**src/rtl/sha256_pkg.sv**
```systemverilog
// Shared SHA-256 constants and the small sigma functions used by schedule and compression.
package sha256_pkg;

  localparam int unsigned WORD_W         = 32;
  localparam int unsigned BLOCK_W        = 512;
  localparam int unsigned WINDOW         = BLOCK_W / WORD_W;
  localparam int unsigned ROUNDS_DEFAULT = 64;

  // Rotate/shift amounts for the message-schedule sigma functions
  localparam int unsigned S0_ROT_A = 7;
  localparam int unsigned S0_ROT_B = 18;
  localparam int unsigned S0_SHR   = 3;
  localparam int unsigned S1_ROT_A = 17;
  localparam int unsigned S1_ROT_B = 19;
  localparam int unsigned S1_SHR   = 10;

  typedef logic [WORD_W-1:0] word_t;

  // Rotate right by a constant amount in 1..WORD_W-1
  function automatic word_t rotr(input word_t x, input int unsigned n);
    return (x >> n) | (x << (WORD_W - n));
  endfunction

  function automatic word_t sigma0(input word_t x);
    return rotr(x, S0_ROT_A) ^ rotr(x, S0_ROT_B) ^ (x >> S0_SHR);
  endfunction

  function automatic word_t sigma1(input word_t x);
    return rotr(x, S1_ROT_A) ^ rotr(x, S1_ROT_B) ^ (x >> S1_SHR);
  endfunction

endpackage

```
**src/rtl/sha256_msg_schedule_if.sv**
```systemverilog
// Control/data bundle between the control unit and the message scheduler.
interface sha256_msg_schedule_if
  import sha256_pkg::*;
#(
  parameter int unsigned RND_W = 6
);

  logic               i_load;
  logic [BLOCK_W-1:0] i_block;
  logic               i_cnt_en;
  word_t              o_w;
  logic [RND_W-1:0]   o_round;
  logic               o_valid;
  logic               o_last;

  modport master (
    output i_load, i_block, i_cnt_en,
    input  o_w, o_round, o_valid, o_last
  );

  modport slave (
    input  i_load, i_block, i_cnt_en,
    output o_w, o_round, o_valid, o_last
  );

endinterface

```
**src/rtl/sha256_w_next.sv**
```systemverilog
// Combinational W_{t+16} from the four window taps it depends on.
module sha256_w_next
  import sha256_pkg::*;
(
  input  word_t w0,
  input  word_t w1,
  input  word_t w9,
  input  word_t w14,
  output word_t w16_c
);

  // Modular 32-bit sum; carries fall off the top
  assign w16_c = sigma1(w14) + w9 + sigma0(w1) + w0;

endmodule

```
**src/rtl/sha256_msg_schedule.sv**
```systemverilog
// SHA-256 message schedule: 16-word sliding window producing one W_t per enabled cycle.
module sha256_msg_schedule
  import sha256_pkg::*;
#(
  parameter int unsigned ROUNDS = ROUNDS_DEFAULT,
  parameter int unsigned RND_W  = 6
)(
  input logic                  clk,
  input logic                  reset_n,
  sha256_msg_schedule_if.slave bus
);

  typedef logic [WINDOW-1:0][WORD_W-1:0] window_t;

  localparam logic [RND_W-1:0] LAST_RND = RND_W'(ROUNDS - 1);

  window_t          win_q, win_n;
  logic [RND_W-1:0] round_q, round_n;
  logic             valid_q, valid_n;
  logic             last_q, last_n;
  word_t            w16_c;

  sha256_w_next u_w_next (
    .w0    (win_q[0]),
    .w1    (win_q[1]),
    .w9    (win_q[9]),
    .w14   (win_q[14]),
    .w16_c (w16_c)
  );

  // Next-state: load beats everything; advance, saturate, hold or abort otherwise
  always_comb begin
    win_n   = win_q;
    round_n = round_q;
    valid_n = valid_q;

    if (bus.i_load) begin
      for (int k = 0; k < WINDOW; k++) begin
        win_n[k] = bus.i_block[BLOCK_W - 1 - k * WORD_W -: WORD_W];
      end
      round_n = '0;
      valid_n = 1'b1;
    end else if (valid_q) begin
      if (bus.i_cnt_en) begin
        // At the last round the window and index saturate, like the counter
        if (round_q != LAST_RND) begin
          for (int k = 0; k < WINDOW - 1; k++) begin
            win_n[k] = win_q[k + 1];
          end
          win_n[WINDOW - 1] = w16_c;
          round_n           = round_q + RND_W'(1);
        end
      end else if (round_q != '0) begin
        // Enable dropped after advancing: block ends, counter has cleared
        valid_n = 1'b0;
        round_n = '0;
      end
    end

    // Registered flag computed from next state so it lines up with o_round
    last_n = valid_n && (round_n == LAST_RND);
  end

  // State register with asynchronous clear
  always_ff @(posedge clk or negedge reset_n) begin
    if (!reset_n) begin
      win_q   <= '0;
      round_q <= '0;
      valid_q <= 1'b0;
      last_q  <= 1'b0;
    end else begin
      win_q   <= win_n;
      round_q <= round_n;
      valid_q <= valid_n;
      last_q  <= last_n;
    end
  end

  assign bus.o_w     = win_q[0];
  assign bus.o_round = round_q;
  assign bus.o_valid = valid_q;
  assign bus.o_last  = last_q;

endmodule

```
**src/flat_wrapper.sv**
```systemverilog
// flat-port wrapper written by rule: the top's interface ports become plain ports
module sha256_msg_schedule_flat import sha256_pkg::*;
#(
  parameter int unsigned ROUNDS = ROUNDS_DEFAULT,
  parameter int unsigned RND_W  = 6
)
  (clk, reset_n, bus_i_load, bus_i_block, bus_i_cnt_en, bus_o_w, bus_o_round, bus_o_valid, bus_o_last);
  sha256_msg_schedule_if #(.RND_W(RND_W)) bus_i ();
  input logic clk;
  input logic reset_n;
  input wire logic [$bits(bus_i.i_load)-1:0] bus_i_load;
  input wire logic [$bits(bus_i.i_block)-1:0] bus_i_block;
  input wire logic [$bits(bus_i.i_cnt_en)-1:0] bus_i_cnt_en;
  output wire logic [$bits(bus_i.o_w)-1:0] bus_o_w;
  output wire logic [$bits(bus_i.o_round)-1:0] bus_o_round;
  output wire logic [$bits(bus_i.o_valid)-1:0] bus_o_valid;
  output wire logic [$bits(bus_i.o_last)-1:0] bus_o_last;
  assign bus_i.i_load = bus_i_load;
  assign bus_i.i_block = bus_i_block;
  assign bus_i.i_cnt_en = bus_i_cnt_en;
  assign bus_o_w = bus_i.o_w;
  assign bus_o_round = bus_i.o_round;
  assign bus_o_valid = bus_i.o_valid;
  assign bus_o_last = bus_i.o_last;
  sha256_msg_schedule #(.ROUNDS(ROUNDS), .RND_W(RND_W)) u_core (.clk(clk), .reset_n(reset_n), .bus(bus_i));
endmodule
```
**config.mk**
```make
export PLATFORM = asap7
export DESIGN_NAME = sha256_msg_schedule_flat
export DESIGN_NICKNAME = d
export VERILOG_FILES = /design/src/rtl/sha256_pkg.sv /design/src/rtl/sha256_msg_schedule_if.sv /design/src/rtl/sha256_w_next.sv /design/src/rtl/sha256_msg_schedule.sv /design/src/flat_wrapper.sv
export SDC_FILE = /design/constraint.sdc
export NUM_CORES = 1
export LEC_CHECK = 0
export ABC_AREA = 1
export ABC_CLOCK_PERIOD_IN_PS = 1139
export CAP_MARGIN = 0
export CORE_MARGIN = 1.2
export CORE_UTILIZATION = 35
export CORNER = WC
export CTS_BUF_LIST = BUFx8_ASAP7_75t_R
export DETAILED_ROUTE_END_ITERATION = 10
export DONT_BUFFER_PORTS = 1
export SYNTH_ARGS = -nofsm -noshare
export SYNTH_HDL_FRONTEND = slang
export SYNTH_SLANG_ARGS = --single-unit
```
**constraint.sdc**
```tcl
# times in ps, capacitances in fF
create_clock -name clk -period 1139 [get_ports clk]
set_clock_uncertainty 15 [all_clocks]
set_input_delay 227.8 -clock clk [delete_from_list [all_inputs] [get_ports clk]]
set_output_delay 227.8 -clock clk [all_outputs]
set_load 2 [all_outputs]
```
**asap7_excerpts/config.mk**
```make
# Some lines of asap7/config.mk
# The design's config.mk overrides what is set with ?=.
export DONT_USE_CELLS          = *x1p*_ASAP7* *xp*_ASAP7*
export DONT_USE_CELLS          += SDF* ICG*
export IO_PLACER_H             ?= M4
export IO_PLACER_V             ?= M5
export PLACE_DENSITY ?= 0.60
export MIN_ROUTING_LAYER       ?= M2
export MIN_CLK_ROUTING_LAYER   ?= M4
export MAX_ROUTING_LAYER       ?= M7
```
**asap7_excerpts/tech.lef**
```lef
# Some lines of asap7/lef/asap7_tech_1x_201209.lef
LAYER M1
  TYPE ROUTING ;
  DIRECTION VERTICAL ;
  PITCH 0.036 ;
  WIDTH 0.018 ;
END M1
LAYER M2
  TYPE ROUTING ;
  DIRECTION HORIZONTAL ;
  WIDTH 0.018 ;
  PITCH 0.045 0.036 ;
END M2
LAYER M3
  TYPE ROUTING ;
  DIRECTION VERTICAL ;
  PITCH 0.036 ;
  WIDTH 0.018 ;
END M3
LAYER M4
  TYPE ROUTING ;
  DIRECTION HORIZONTAL ;
  PITCH 0.048 ;
  WIDTH 0.024 ;
END M4
LAYER M5
  TYPE ROUTING ;
  DIRECTION VERTICAL ;
  PITCH 0.048 ;
  WIDTH 0.024 ;
END M5
LAYER M6
  TYPE ROUTING ;
  DIRECTION HORIZONTAL ;
  PITCH 0.064 ;
  WIDTH 0.032 ;
END M6
LAYER M7
  TYPE ROUTING ;
  DIRECTION VERTICAL ;
  PITCH 0.064 ;
  WIDTH 0.032 ;
  TYPE ROUTING ;
  DIRECTION VERTICAL ;
END M7
# Some lines of asap7/lef/asap7sc7p5t_28_R_1x_220121a.lef
SITE asap7sc7p5t
  CLASS CORE ;
  SIZE 0.054 BY 0.270 ;
END asap7sc7p5t
```
**asap7_excerpts/setRC.tcl**
```tcl
# Some lines of asap7/setRC.tcl
# kohm/um and fF/um, for estimates until the routed wires are extracted.
set_layer_rc -layer M2 -resistance 4.62311E-02 -capacitance 1.84542E-01
set_layer_rc -layer M3 -resistance 3.63251E-02 -capacitance 1.53955E-01
set_layer_rc -layer M4 -resistance 2.03083E-02 -capacitance 1.89434E-01
set_layer_rc -layer M5 -resistance 1.93005E-02 -capacitance 1.71593E-01
set_layer_rc -layer M6 -resistance 1.18619E-02 -capacitance 1.76146E-01
set_layer_rc -layer M7 -resistance 1.25311E-02 -capacitance 1.47030E-01
set_wire_rc -signal -resistance 3.23151E-02 -capacitance 1.73323E-01
set_wire_rc -clock -resistance 5.13971E-02 -capacitance 1.44549E-01
```
**asap7_excerpts/cells.lib**
```liberty
/* An excerpt, not the whole library; the values are those that the flow read. Cells: for some kinds
   of gate, the type with the most total area after synthesis of the first run. It also covers part
   of the worst setup path after synthesis of the first run. Delay tables are given for some arcs of
   that path. The other tables are samples, cut to their first index points. Units and nominal
   conditions, the same in each file, are given once. Other cells, attributes and tables are
   omitted. */
/* asap7/lib/NLDM/asap7sc7p5t_AO_RVT_SS_nldm_211120.lib.gz */
library (asap7sc7p5t_AO_RVT_SS_nldm_211120) {
  delay_model : table_lookup;
  capacitive_load_unit (1,ff);
  leakage_power_unit : "1pW";
  time_unit : "1ps";
  voltage_unit : "1V";
  input_threshold_pct_fall : 50;
  input_threshold_pct_rise : 50;
  nom_temperature : 100;
  nom_voltage : 0.63;
  output_threshold_pct_fall : 50;
  output_threshold_pct_rise : 50;
  slew_lower_threshold_pct_fall : 10;
  slew_lower_threshold_pct_rise : 10;
  slew_upper_threshold_pct_fall : 90;
  slew_upper_threshold_pct_rise : 90;
  operating_conditions (PVT_0P63V_100C) {
    process : 1;
    temperature : 100;
    voltage : 0.63;
  }
  lu_table_template (delay_template_7x7_x1) {
    variable_1 : input_net_transition;
    variable_2 : total_output_net_capacitance;
  }
  cell (AO21x1_ASAP7_75t_R) {
    area : 0.08748;
    leakage_power () {
      value : 1595.57;
    }
    pin (Y) {
      direction : output;
      function : "(A1 * A2) + (B)";
      timing () {
        related_pin : "A1";
        timing_sense : positive_unate;
        timing_type : combinational;
        cell_fall (delay_template_7x7_x1) {
          index_1 ("5, 10, 20, 40, 80, 160, 320");
          index_2 ("0.72, 1.44, 2.88, 5.76, 11.52, 23.04, 46.08");
          values ( \
            "29.6565, 34.2718, 42.2126, 56.7013, 84.7795, 140.547, 251.876", \
            "31.0481, 35.7188, 43.6294, 58.1717, 86.1846, 141.979, 253.294", \
            "33.9511, 38.566, 46.5066, 61.0042, 89.1069, 144.897, 256.216", \
            "39.9389, 44.5827, 52.5318, 67.0777, 95.1715, 150.938, 262.283", \
            "48.8057, 53.6596, 61.813, 76.6121, 104.773, 160.547, 271.89", \
            "60.6474, 65.8104, 74.2481, 89.0821, 117.506, 173.534, 284.867", \
            "76.6073, 82.1976, 91.075, 106.172, 134.459, 190.638, 302.371" \
          );
        }
      }
    }
    pin (A1) {
      direction : input;
      capacitance : 0.514506;
    }
    pin (A2) {
      direction : input;
      capacitance : 0.528252;
    }
    pin (B) {
      direction : input;
      capacitance : 0.529141;
    }
  }
}
/* asap7/lib/NLDM/asap7sc7p5t_SEQ_RVT_SS_nldm_220123.lib */
library (asap7sc7p5t_SEQ_RVT_SS_nldm_220123) {
  power_lut_template (passive_power_template_7x1) {
    variable_1 : input_transition_time;
  }
  cell (DFFASRHQNx1_ASAP7_75t_R) {
    area : 0.37908;
    leakage_power () {
      value : 4004.39;
    }
    pin (QN) {
      direction : output;
      function : "IQN";
    }
    pin (CLK) {
      direction : input;
      capacitance : 0.433982;
      internal_power () {
        when : "(!D * !RESETN * !SETN * !QN)";
        rise_power (passive_power_template_7x1) {
          index_1 ("5, 10");
          values ( \
            "0.212268, 0.210696" \
          );
        }
      }
    }
    pin (D) {
      direction : input;
      capacitance : 0.527811;
    }
    pin (RESETN) {
      direction : input;
      capacitance : 0.704025;
    }
    pin (SETN) {
      direction : input;
      capacitance : 1.02641;
    }
    ff (IQN,IQNN) {
      clear : "!SETN";
      clocked_on : "CLK";
      next_state : "!D";
      preset : "!RESETN";
    }
  }
}
/* asap7/lib/NLDM/asap7sc7p5t_SIMPLE_RVT_SS_nldm_211120.lib.gz */
library (asap7sc7p5t_SIMPLE_RVT_SS_nldm_211120) {
  lu_table_template (delay_template_7x7_x1) {
    variable_1 : input_net_transition;
    variable_2 : total_output_net_capacitance;
  }
  power_lut_template (power_template_7x7_x1) {
    variable_1 : input_transition_time;
    variable_2 : total_output_net_capacitance;
  }
  cell (NAND2x1_ASAP7_75t_R) {
    area : 0.08748;
    pin (Y) {
      direction : output;
      function : "(!A) + (!B)";
      timing () {
        related_pin : "B";
        timing_sense : negative_unate;
        timing_type : combinational;
        cell_rise (delay_template_7x7_x1) {
          index_1 ("5, 10, 20, 40, 80, 160, 320");
          index_2 ("0.72, 1.44, 2.88, 5.76, 11.52, 23.04, 46.08");
          values ( \
            "12.3744, 17.2705, 26.6898, 45.2205, 82.0822, 155.694, 302.851", \
            "13.9611, 18.9133, 28.3629, 46.9443, 83.8282, 157.491, 304.64", \
            "17.548, 22.3197, 31.8669, 50.5575, 87.4359, 161.049, 308.168", \
            "23.1055, 29.3877, 39.2225, 57.8283, 94.6082, 168.332, 315.63", \
            "30.7731, 39.3122, 52.6255, 72.7843, 109.539, 182.741, 330.503", \
            "41.2719, 53.0757, 71.5333, 99.1841, 140.36, 213.306, 360.3", \
            "56.4957, 71.9807, 96.7436, 134.789, 192.036, 275.345, 422.132" \
          );
        }
      }
    }
    pin (A) {
      direction : input;
      capacitance : 0.924899;
    }
    pin (B) {
      direction : input;
      capacitance : 0.924444;
    }
  }
  cell (NOR2x1_ASAP7_75t_R) {
    area : 0.08748;
    leakage_power () {
      value : 1352.53;
    }
    pin (Y) {
      direction : output;
      function : "(!A * !B)";
      internal_power () {
        related_pin : "B";
        rise_power (power_template_7x7_x1) {
          index_1 ("5, 10, 20");
          index_2 ("0.72, 1.44, 2.88");
          values ( \
            "0.179063, 0.181669, 0.1831", \
            "0.174262, 0.177388, 0.180003", \
            "0.170389, 0.172932, 0.176836" \
          );
        }
      }
    }
    pin (A) {
      direction : input;
      capacitance : 0.940205;
    }
    pin (B) {
      direction : input;
      capacitance : 0.955654;
    }
  }
  cell (XOR2x2_ASAP7_75t_R) {
    area : 0.16038;
    leakage_power () {
      value : 3291.53;
    }
    pin (Y) {
      direction : output;
      function : "(A * !B) + (!A * B)";
    }
    pin (A) {
      direction : input;
      capacitance : 0.847255;
    }
    pin (B) {
      direction : input;
      capacitance : 0.901156;
    }
  }
}
```
Yosys cells after proc, flatten, opt, wreduce, memory -nomap -nowiden
Index checks and enable logic that the tools add are counted.
{ "totals": {"reg_bits": 520, "in_bits": 516, "output_inout_bits": 40, "word_cells": 52} }
{ "classes": {"n_addsub": 4, "eq_ne": 2, "mux": 13, "n_bitwise": 8, "n_reduce_logical": 6} }
{ "ops": {"columns": ["cell", "n"], "rows": [
  ["2-to-1 mux 512 bit", 4],
  ["adder 32 bit", 3],
  ["bitwise XOR 32 bit", 2],
  ["bitwise OR 13 x 32 -> 32 bit", 1],
  ["bitwise OR 14 x 32 -> 32 bit", 1],
  ["bitwise OR 15 x 32 -> 32 bit", 1],
  ["bitwise OR 25 x 32 -> 32 bit", 1],
  ["bitwise XOR 32 x 22 -> 32 bit", 1],
  ["bitwise XOR 32 x 29 -> 32 bit", 1],
  ["2-to-1 mux 6 bit", 5],
  ["adder 6 x 1 -> 6 bit (second input constant)", 1],
  ["== test 6 bit (second input constant)", 1],
  ["inequality test 6 bit (second input constant)", 1],
  ["nonzero test 2 bit", 3],
  ["nonzero test 6 bit", 1],
  ["2-to-1 mux 1 bit", 4],
  ["AND reduction 3 bit", 1],
  ["logical AND 1 bit", 1]
]} }

Longest topological paths before layout
Gate-level depths: netlist of the first run.
{ "logic_depth": {"ltp_word": 10, "mapped_depth": 16} }

Modules after synthesis
A second synthesis of the first run with hierarchy kept.
{ "unflattened": {"hier_cells": 3610, "hier_area_um2": 482.890} }
{ "by_module_without_submodules": {"columns": ["mod", "instances", "cells_per_inst", "area_per_inst_um2"], "rows": [
  ["sha256_msg_schedule", 1, 3018, 413.810],
  ["sha256_w_next", 1, 592, 69.080]
]} }

Worst setup path after synthesis of the first run
No wires, ideal clock.
{ "synth_timing": {"path_kind": "reg-to-reg", "startpoint": "register u_core.win_q[466] (netlist name)", "endpoint": "register u_core.win_q[497] (netlist name)", "setup_time_ps": 35.7, "arrival_ps": 843.2, "required_ps": 1088.3, "path_slack_ps": 245.1, "path_stages_with_launch": 16, "path_buffers": 0, "path_cell_list": "DFFASRHQNx1 XOR2x2 XOR2x2 FAx1 FAx1 NOR3x1 FAx1 INVx1 NAND2x1 OAI21x1 NAND2x1 NAND2x1 AO21x1 XOR2x2 OAI21x1 NAND2x2"} }
{ "synth_between": {"elab_chain_cells": 10} }
{ "synth_lines": {"columns": ["element", "line", "text"], "rows": [
  ["start: declaration", "sha256_msg_schedule.sv:17", "window_t win_q, win_n;"],
  ["start signal: assignment", "sha256_msg_schedule.sv:72", "win_q <= win_n;"],
  ["bitwise OR 15 x 32 -> 32 bit", "sha256_pkg.sv:21", "return (x >> n) | (x << (WORD_W - n));"],
  ["bitwise XOR 32 bit", "sha256_pkg.sv:29", "return rotr(x, S1_ROT_A) ^ rotr(x, S1_ROT_B) ^ (x >> S1_SHR);"],
  ["bitwise XOR 32 x 22 -> 32 bit (*)", "sha256_pkg.sv:29", null],
  ["adder 32 bit (*) (3 in series)", "sha256_w_next.sv:13", "assign w16_c = sigma1(w14) + w9 + sigma0(w1) + w0;"],
  ["2-to-1 mux 512 bit (*)", "sha256_msg_schedule.sv:46", "if (round_q != LAST_RND) begin"],
  ["2-to-1 mux 512 bit (*)", "sha256_msg_schedule.sv:44", "if (bus.i_cnt_en) begin"],
  ["2-to-1 mux 512 bit (*)", "sha256_msg_schedule.sv:43", "end else if (valid_q) begin"],
  ["2-to-1 mux 512 bit (*)", "sha256_msg_schedule.sv:37", "if (bus.i_load) begin"]
]} }
Every way passes the cells marked *; elsewhere a longest branch is shown, timed or not. The select of a mux whose other input is x is not followed.
A chain may end at the register's enable or synchronous reset.

Final worst setup path of the first run
{ "layout_timing": {"startpoint": "register u_core.win_q[51] (netlist name)", "endpoint": "register u_core.win_q[497] (netlist name)"} }
{ "layout_between": {"elab_chain_cells": 9} }
{ "layout_lines": {"columns": ["element", "line", "text"], "rows": [
  ["bitwise OR 14 x 32 -> 32 bit or bitwise OR 25 x 32 -> 32 bit (tied branches)", "sha256_pkg.sv:21", null],
  ["bitwise XOR 32 bit", "sha256_pkg.sv:25", "return rotr(x, S0_ROT_A) ^ rotr(x, S0_ROT_B) ^ (x >> S0_SHR);"],
  ["bitwise XOR 32 x 29 -> 32 bit (*)", "sha256_pkg.sv:25", null],
  ["adder 32 bit (*) (2 in series)", "sha256_w_next.sv:13", null],
  ["2-to-1 mux 512 bit (*)", "sha256_msg_schedule.sv:46", null],
  ["2-to-1 mux 512 bit (*)", "sha256_msg_schedule.sv:44", null],
  ["2-to-1 mux 512 bit (*)", "sha256_msg_schedule.sv:43", null],
  ["2-to-1 mux 512 bit (*)", "sha256_msg_schedule.sv:37", null]
]} }
Marks and branches as above.

The excerpt's cells in the synthesized netlist of the first run
{ "synth_cells_by_type": {"columns": ["cell_type", "n", "total_area_um2"], "rows": [
  ["DFFASRHQNx1", 520, 197.122],
  ["NOR2x1", 1060, 92.729],
  ["AO21x1", 947, 82.844],
  ["XOR2x2", 137, 21.972],
  ["NAND2x1", 75, 6.561],
  ["other types (32)", 842, 85.351],
  ["all cells", 3581, 486.578]
]} }

Worst setup path after synthesis of the first run, arc by arc
No wires, ideal clock.
{ "synth_path_start": {"path_kind": "reg-to-reg", "launch_clk_at_ps": 0.0} }
{ "synth_arcs": {"columns": ["cell_type", "pins", "edge_in_out", "input_slew_ps", "fanout", "output_load_fF", "arc_delay_ps", "t_out_ps"], "rows": [
  ["DFFASRHQNx1", "CLK->QN", "rise->fall", 0.0, 5, 4.48, 113.4, 113.4],
  ["XOR2x2", "A->Y", "fall->fall", 75.0, 1, 0.85, 58.1, 171.5],
  ["XOR2x2", "A->Y", "fall->rise", 17.4, 1, 1.39, 51.4, 223.0],
  ["FAx1", "CI->SN", "rise->rise", 21.3, 1, 1.84, 86.3, 309.3],
  ["FAx1", "B->SN", "rise->rise", 108.6, 3, 2.59, 134.9, 444.3],
  ["NOR3x1", "C->Y", "rise->fall", 136.9, 2, 2.60, 67.8, 512.0],
  ["FAx1", "A->CON", "fall->rise", 67.7, 1, 0.58, 43.0, 555.0],
  ["INVx1", "A->Y", "rise->fall", 59.3, 3, 2.28, 33.6, 588.6],
  ["NAND2x1", "A->Y", "fall->rise", 36.4, 1, 0.87, 27.0, 615.6],
  ["OAI21x1", "A2->Y", "rise->fall", 28.6, 4, 3.58, 29.9, 645.5],
  ["NAND2x1", "B->Y", "fall->rise", 47.3, 3, 2.70, 40.4, 685.9],
  ["NAND2x1", "B->Y", "rise->fall", 50.5, 3, 2.56, 31.2, 717.1],
  ["AO21x1", "A1->Y", "fall->fall", 36.6, 1, 0.85, 39.7, 756.8],
  ["XOR2x2", "A->Y", "fall->rise", 16.8, 1, 0.87, 49.1, 805.9],
  ["OAI21x1", "A2->Y", "rise->fall", 16.3, 1, 1.91, 19.3, 825.2],
  ["NAND2x2", "B->Y", "fall->rise", 34.2, 1, 0.53, 17.9, 843.2]
]} }
{ "synth_path_end": {"arrival_ps": 843.2, "required_ps": 1088.3, "path_slack_ps": 245.1} }

==> impl_metrics.tcl, run 1 <==
set metrics [dict create \
    crit_fanout 5 \
    status "complete, but fails checks" \
    via_per_inst 7.644 \
    drive_gt1_frac 0.1032 \
    postCtsSetupBuffers 0 \
    clkSlewWorstSetupHoldPaths_ps 21 \
    grt_max_degree 172 \
    portBuffers 0 \
    tritoncts "done" \
    synth_top_flop_cell "DFFASRHQNx1" \
    maxCapViolations 0 \
    crit-reg2reg-launch "u_core.win_q[51]" \
    routed_wl_um 14620 \
    syn_area_per_cell_um2 0.1359 \
    worst_slack_ps 158.9 \
    die_y_um 39.69 \
    layout_commonest_cell "NOR2x1" \
    clkSinkCount 520 \
    final_nets 4539 \
    fp.dieW_um 39.69 \
    grt_pass1_wl_um 20130 \
    start_kind "flop" \
    critPathRequiredTime_ps 1229 \
    ctsHoldBuffers 0 \
    switching_share 0.4763 \
    clock_path_buffers 3 \
    slew_viol_final 39 \
    drt_iter0_markers 956 \
    synth.top_cell.area_share 0.4051 \
    clock_latency_ps 139 \
    yosys.area.top_type "DFFASRHQNx1" \
    powerDensity_nw_per_um2 5162 \
    cts_made_buffers 72 \
    yosys_warnings 1 \
    combPwrFrac 0.657 \
    areaGrowthSynthToFinish_pct 6.997 \
    n_antenna_cell 0 \
    critPathArrivalTime_ps 1070 \
    grt_usage 0.1086 \
    p_int_uw 1403 \
    post-route-period-util 0.8605 \
    start_util 0.3536 \
    hold_path_class "in2async" \
    rows 137 \
    crit_type "reg2reg" \
    cts_resized 0 \
    synth-async-reset-ratio 1.000 \
    min_period_ps 980.1 \
    routedWlPerCell_um 3.358 \
    max_stage_delay_ps 143 \
    fill_cells 6851 \
    ys_seq_area_frac 0.4051 \
    cts.htree.levels 3 \
    synth.distinct_cells 37 \
    fin_setup_tns_ps 0 \
    overflow 0 \
    final_hold_viol_count 0 \
    drt_first_pass_iters 5 \
    failed_checks "max-slew violations" \
    p_leak_uw 4.512 \
    dp_slack_ps 170.9 \
    ant_nets 0 \
    synthCells 3581 \
    cp_slowest_cell "FAx1" \
    hpwlAfterDp_um 11440 \
    cts_root_buf "BUFx8" \
    worstMarginPinSlew_ps 388.0 \
    switching_power_uw 1280 \
    synth-seq-cells 520 \
    vias 33280 \
    rr_worst_depth 15 \
    rsz0062_at_grt "no" \
    num_io_pins 556 \
    p_seq_frac 0.199 \
    regToRegSetupSlack_ps 159 \
    max_slew_margin -0.2124 \
    r2r_end "u_core.win_q[497]" \
    final_cell_mix "NOR2x1 (1,060), AO21x1 (947), DFFASRHQNx1 (520), TIEHIx1 (520), INVx1 (207)" \
    end_kind "flop" \
    grt_pass1_vias 28950 \
    power_frac_clock 0.144 \
    holdWs_ps 69.44 \
    die-area_um2 1575 \
    drc 0 \
    place_congestion 0.6076 \
    crit_path_start "u_core.win_q[51]" \
    coreArea_um2 1376 \
    max_freq_mhz 1020 \
    yosys-top-cells-area "DFFASRHQNx1 (41%), NOR2x1 (19%), AO21x1 (17%)" \
    syn_area_um2 486.6 \
    crit_chain "XOR2x2 > XOR2x2 > FAx1 > FAx1 > NOR3x1 > FAx1 > INVx1 > NAND2x1 > OAI21x1 > NAND2x1 > NAND2x1 > AO21x1 > XOR2x2 > OAI21x1 > NAND2x2" \
    vdd_drop_max_uv 3925 \
    finalSetupViolCount 0 \
]
-- sequential cells by signal, summed over array words and instances, names as in the netlist --
signal              count
u_core.bus.o_last       1
u_core.bus.o_round      6
u_core.bus.o_valid      1
u_core.bus.o_w         32
u_core.win_q          480
-- stage by stage --
step	cell area [um2]	std cells	util	power [uW]
floorplan	509.3	4100	-	2068
finish	520.6	4354	0.3783	2687
global placement	501.1	4227	0.3641	2291
CTS	519.3	4351	0.3773	2690
global route	520.6	4354	0.3783	2795
detailed placement	501.1	4227	0.3641	2298
-- power groups by stage --
stage,clock network (uW),logic [uW],registers [uW]
after detailed placement,0,1760,539
after global placement,0,1750,539
final,387,1770,534
after floorplan,0,1550,521
after CTS,392,1760,534
after global routing,408,1850,540
-- cell usage after synthesis (15+ instances only) --
library cell and instances:
AO21x2 33, XOR2x2 137, FAx1 62, AO21x1 947
BUFx2 160, XNOR2x2 42, NAND2x1 75, NOR2x1 1060
BUFx3 39, BUFx6f 53, AND2x2 21, OAI21x1 92
OR3x1 15, DFFASRHQNx1 520, AOI21x1 70, INVx1 188
-- area by class of cell --
type / count / area [um2] / share of cell area
Multi-Input combinational cell: 2604 / 255.6 / 0.4910
Sequential cell: 520 / 197.1 / 0.3786
Tie cell: 520 / 22.74 / 0.04369
Clock buffer: 92 / 16.10 / 0.03092
Tap cell: 343 / 10.00 / 0.01921
Inverter: 193 / 8.573 / 0.01647
Timing Repair Buffer: 50 / 8.369 / 0.01607
Clock inverter: 32 / 2.085 / 0.004005
-- critical path, delay by kind of cell (launching register included) --
kind	cells	cell delay [ps]
AO/OA/AOI/OAI	3	97
XOR/XNOR	3	167
adder cells (fa/ha/maj)	3	288
buffers and inverters	1	37
flip-flops	1	123
AND/OR/NAND/NOR	5	217
-- cells by family (layout without fill, tap and decap cells) --
group           count (synthesis)  after routing  synth area share
fa+ha+maj                      63             63           0.02628
compound gates               1167           1167            0.2227
flops                         520            520            0.4051
other cells                     1            520        0.00008989
xor+xnor                      179            179           0.05900
buf+inv                       456            367           0.06943
simple gates                 1195           1195            0.2174
-- worst max path at each step --
stage               cells after the start  slack, ps           endpoint
floorplan                              15        245  u_core.win_q[497]
global placement                       16        178  u_core.win_q[509]
detailed placement                     15        171  u_core.win_q[497]
CTS                                    15        166  u_core.win_q[497]
global route                           16        122  u_core.win_q[509]
finish                                 15        159  u_core.win_q[497]
-- per-layer routing --
layer,part of all wire,vias up,GRT usage,routed length (um)
M3,0.40,2216,0.1780,5893
M6,0.000068,0,0,1
M2,0.37,18850,0.2536,5463
M1,-,11670,-,-
M4,0.13,534,0.05341,1965
M7,0,-,0,0
M5,0.089,14,0.06014,1298
Power figures use the tool's default switching activity.
==> run 2, diff against run 1 <==
--- a/config.mk
+++ b/config.mk
@@ -14,6 +14,7 @@
 export CTS_BUF_LIST = BUFx8_ASAP7_75t_R
 export DETAILED_ROUTE_END_ITERATION = 10
 export DONT_BUFFER_PORTS = 1
+export PLACE_DENSITY = 0.53
 export SYNTH_ARGS = -nofsm -noshare
 export SYNTH_HDL_FRONTEND = slang
 export SYNTH_SLANG_ARGS = --single-unit
==> impl_metrics.tcl, run 2 (synthesis gave the netlist of run 1 again) <==
set metrics [dict create \
    status "complete, but fails checks" \
    failed_checks "max-slew violations" \
    cts_root_buf "BUFx8" \
    place_congestion 0.6129 \
    max_freq_mhz 1004 \
    slew_viol_final 2 \
    final_hold_viol_count 0 \
    tritoncts "done" \
    clock_path_buffers 3 \
    routed_wl_um 14700 \
    layout_commonest_cell "NOR2x1" \
    clkSinkCount 520 \
    vdd_drop_max_uv 3788 \
    rr_worst_depth 15 \
    maxCapViolations 0 \
    die-area_um2 1575 \
    grt_usage 0.1087 \
    overflow 0 \
    drt_iter0_markers 791 \
    postCtsSetupBuffers 0 \
    min_period_ps 995.8 \
    worstMarginPinSlew_ps 320.4 \
    ctsHoldBuffers 0 \
    vias 32910 \
    grt_pass1_wl_um 20080 \
    regToRegSetupSlack_ps 143 \
    post-route-period-util 0.8743 \
    ant_nets 0 \
    p_leak_uw 4.468 \
    rows 137 \
    final_cell_mix "NOR2x1 (1,060), AO21x1 (947), DFFASRHQNx1 (520), TIEHIx1 (520), INVx1 (205)" \
    n_antenna_cell 0 \
    grt_pass1_vias 28660 \
    cts.htree.levels 3 \
    routedWlPerCell_um 3.377 \
    drive_gt1_frac 0.1035 \
    r2r_end "u_core.win_q[497]" \
    via_per_inst 7.559 \
    coreArea_um2 1376 \
    finalSetupViolCount 0 \
    crit_fanout 5 \
    powerDensity_nw_per_um2 5152 \
    cts_resized 0 \
    fp.dieW_um 39.69 \
    clock_latency_ps 136 \
    areaGrowthSynthToFinish_pct 6.556 \
    drc 0 \
    grt_max_degree 151 \
    holdWs_ps 52.18 \
    clkSlewWorstSetupHoldPaths_ps 22 \
    crit_type "reg2reg" \
    crit-reg2reg-launch "u_core.win_q[466]" \
    max_slew_margin -0.001157 \
    hold_path_class "in2async" \
    final_nets 4540 \
    fin_setup_tns_ps 0 \
    cts_made_buffers 72 \
    num_io_pins 556 \
    critPathArrivalTime_ps 1085 \
    critPathRequiredTime_ps 1228 \
    portBuffers 0 \
    die_y_um 39.69 \
    fill_cells 7015 \
    start_kind "flop" \
    end_kind "flop" \
    rsz0062_at_grt "no" \
    largest_register_ffs 480 \
    hpwlAfterDp_um 11530 \
    start_util 0.3536 \
    top_register "u_core.win_q" \
    drt_first_pass_iters 4 \
]
## run 2: worst max-delay path by stage
stage,startpoint,endpoint
CTS,u_core.win_q[466],u_core.win_q[497]
finish,u_core.win_q[466],u_core.win_q[497]
global placement,u_core.win_q[51],u_core.win_q[497]
global route,u_core.win_q[466],u_core.win_q[497]
floorplan,u_core.win_q[466],u_core.win_q[497]
detailed placement,u_core.win_q[466],u_core.win_q[497]
## run 2: through the flow
step / instance area (um2) / setup WS [ps] / util / std cells / total power (uW)
6_report: 518.5 / 143.2 / 0.3767 / 4353 / 2671
5_1_grt: 518.5 / 101.3 / 0.3767 / 4353 / 2783
4_1_cts: 518.0 / 148.0 / 0.3764 / 4352 / 2682
3_5_place_dp: 500.5 / 149.2 / 0.3636 / 4230 / 2297
3_3_place_gp: 500.5 / 166.1 / 0.3636 / 4230 / 2294
2_1_floorplan: 509.3 / 245.1 / - / 4100 / 2068
## run 2: power breakdown
| part | switching, uW | internal (uW) |
|---|---|---|
| logic | 1020 | 736 |
| clock network | 164 | 216 |
| registers | 88.4 | 446 |
## run 2: layout make-up
cell class | instances | area (um2) | share of cell area
tie cells | 520 | 22.74 | 0.04387
repair buffers | 51 | 6.823 | 0.01316
well taps | 343 | 10.00 | 0.01929
clock buffers | 91 | 15.92 | 0.03071
inverters | 193 | 8.573 | 0.01653
multi-input cells | 2604 | 255.6 | 0.4930
flip-flops and latches | 520 | 197.1 | 0.3802
clock inverters | 31 | 1.662 | 0.003206
## run 2: metal layers
| metal | GRT usage | up-vias | wire length [um] |
|---|---|---|---|
| M1 | - | 11670 | - |
| M2 | 0.2514 | 18780 | 5611 |
| M3 | 0.1759 | 1930 | 5800 |
| M4 | 0.05474 | 524 | 1869 |
| M5 | 0.06475 | 2 | 1417 |
| M6 | 0 | 0 | 0 |
| M7 | 0 | - | 0 |
## run 2: critical path, stage by stage, from the launching register on
cell and delay [ps]:
DFFASRHQNx1 128, XOR2x2 61, XOR2x2 56, FAx1 105, FAx1 148, NOR3x1 78
FAx1 50, INVx1 38, NAND2x1 30, OAI21x1 34, NAND2x1 49, NAND2x1 37
AO21x1 42, XOR2x2 50, OAI21x1 20, NAND2x2 21
==> run 3, diff against run 2 <==
--- a/config.mk
+++ b/config.mk
@@ -11,7 +11,6 @@
 export CORE_MARGIN = 1.2
 export CORE_UTILIZATION = 35
 export CORNER = WC
-export CTS_BUF_LIST = BUFx8_ASAP7_75t_R
 export DETAILED_ROUTE_END_ITERATION = 10
 export DONT_BUFFER_PORTS = 1
 export PLACE_DENSITY = 0.53
==> impl_metrics.tcl, run 3 (synthesis gave the netlist of run 1 again) <==
set metrics [dict create \
    status "finished clean" \
    finalInstanceArea_um2 516.3 \
    end_kind "flop" \
    layout_commonest_cell "NOR2x1" \
    ant_nets 0 \
    switching_power_uw 1274 \
    die-area_um2 1575 \
    slew_viol_final 0 \
    drc 0 \
    clock_path_buffers 3 \
    num_io_pins 556 \
    drt_iter0_markers 850 \
    p_seq_frac 0.202 \
    combPwrFrac 0.662 \
    grt_pass1_vias 28310 \
    routed_wl_um 14640 \
    p_leak_uw 4.461 \
    coreArea_um2 1376 \
    fp.dieW_um 39.69 \
    clkSlewWorstSetupHoldPaths_ps 23 \
    worstMarginPinSlew_ps 316.2 \
    vdd_drop_max_uv 3761 \
    start_kind "flop" \
    maxCapViolations 0 \
    max_freq_mhz 996.5 \
    largest_register_ffs 480 \
    final_hold_viol_count 0 \
    place_congestion 0.6129 \
    crit_fanout 5 \
    overflow 0 \
    switching_share 0.4800 \
    grt_pass1_wl_um 19970 \
    postCtsSetupBuffers 0 \
    powerDensity_nw_per_um2 5143 \
    fill_cells 6989 \
    hpwlAfterDp_um 11530 \
    seq_area_um2 197.1 \
    final_nets 4504 \
    die_y_um 39.69 \
    power_frac_clock 0.136 \
    cp_slowest_cell "FAx1" \
    clock_latency_ps 145 \
    rows 137 \
    grt_max_degree 151 \
    areaGrowthSynthToFinish_pct 6.104 \
    n_antenna_cell 0 \
    critPathArrivalTime_ps 1098 \
    cts_root_buf "BUFx8" \
    top_register "u_core.win_q" \
    portBuffers 0 \
    crit_type "reg2reg" \
    vias 32530 \
    fin_setup_tns_ps 0 \
    p_int_uw 1376 \
    final_cell_mix "NOR2x1 (1,060), AO21x1 (947), DFFASRHQNx1 (520), TIEHIx1 (520), INVx1 (187)" \
    cts_made_buffers 35 \
    clkSinkCount 520 \
    routedWlPerCell_um 3.410 \
    cts_resized 0 \
    placed_cells 4230 \
    drive_gt1_frac 0.09466 \
    rsz0062_at_grt "no" \
    grt_usage 0.1077 \
    fin_cells 4294 \
    drt_first_pass_iters 4 \
    multi_input_area_um2 255.6 \
    crit_chain "XOR2x2 > XOR2x2 > FAx1 > FAx1 > NOR3x1 > FAx1 > INVx1 > NAND2x1 > OAI21x1 > NAND2x1 > NAND2x1 > AO21x1 > XOR2x2 > OAI21x1 > NAND2x2" \
    tritoncts "done" \
    hold_path_class "in2async" \
    dp_slack_ps 149.2 \
    finalSetupViolCount 0 \
    max_slew_margin 0.01194 \
    ctsHoldBuffers 0 \
    start_util 0.3536 \
    max_stage_delay_ps 149 \
    critPathRequiredTime_ps 1233 \
    via_per_inst 7.575 \
    cts.htree.levels 2 \
    min_period_ps 1004 \
    placed_area_um2 500.5 \
    worst_slack_ps 135.5 \
    post-route-period-util 0.8810 \
]
==> run 3: cell count changes in the layout (fill, tap and decap cells not counted), moves of 2 or more <==
| cell | change |
|---|---|
| BUFx16f | +30 |
| INVx3 | -2 |
| INVx1 | -18 |
| INVx2 | -7 |
| BUFx8 | -79 |
| BUFx10 | +5 |
| INVx6 | +2 |
| BUFx2 | +6 |
| CKINVDCx11 | +2 |
==> run 3: cell type report <==
class	count	share of cell area
multi-input combinational	2604	0.4951
tie	520	0.04406
tap	343	0.01937
inverter	193	0.01661
sequential	520	0.3818
clock inverter	9	0.003417
timing repair buffer	52	0.01406
clock buffer	53	0.02553
==> run 3: metal layers <==
layer | share of wire | GRT usage | up-vias | wire [um]
M1 | - | - | 11570 | -
M2 | 0.38 | 0.2511 | 18620 | 5592
M3 | 0.40 | 0.1765 | 1856 | 5819
M4 | 0.13 | 0.05184 | 473 | 1833
M5 | 0.096 | 0.06147 | 4 | 1399
M6 | 0 | 0 | 0 | 0
M7 | 0 | 0 | - | 0
==> run 3: power by group through the flow <==
stage	registers (uW)	clock network [uW]	logic, uW
final	536	362	1760
after global routing	541	380	1840
after CTS	536	366	1760
after detailed placement	541	0	1760
after global placement	541	0	1750
after floorplan	521	0	1550
==> run 3: worst max-delay path: cells and delay by family (launching register included) <==
kind | cells | cell delay, ps
AOI/OAI and AO/OA | 3 | 97
xor gates and xnor gates | 3 | 167
DFF | 1 | 128
buffers and inverters | 1 | 39
adders and majority gates | 3 | 304
and+or+nand+nor | 5 | 216
==> run 3: stage by stage <==
stage | hold WS (ps) | total power, uW | utilization
after floorplan | 67.96 | 2068 | -
after global placement | 71.22 | 2294 | 0.3636
after detailed placement | 71.08 | 2297 | 0.3636
after CTS | 32.39 | 2664 | 0.3745
after global routing | 29.24 | 2761 | 0.3751
final | 43.32 | 2655 | 0.3751
==> run 3: final timing paths <==
check | from | endpoint | slack, ps | depth (start not counted)
setup / recovery | u_core.win_q[466] | u_core.win_q[497] | 135 | 15
hold / removal | reset_n | u_core.win_q[102] | 43 | 0
setup reg to reg | u_core.win_q[466] | u_core.win_q[497] | 135 | 15
hold reg to reg | u_core.win_q[486] | u_core.win_q[486] | 72 | 1
max in group asynchronous | reset_n | u_core.win_q[460] | 623 | 3
min in group clk | u_core.win_q[486] | u_core.win_q[486] | 72 | 1
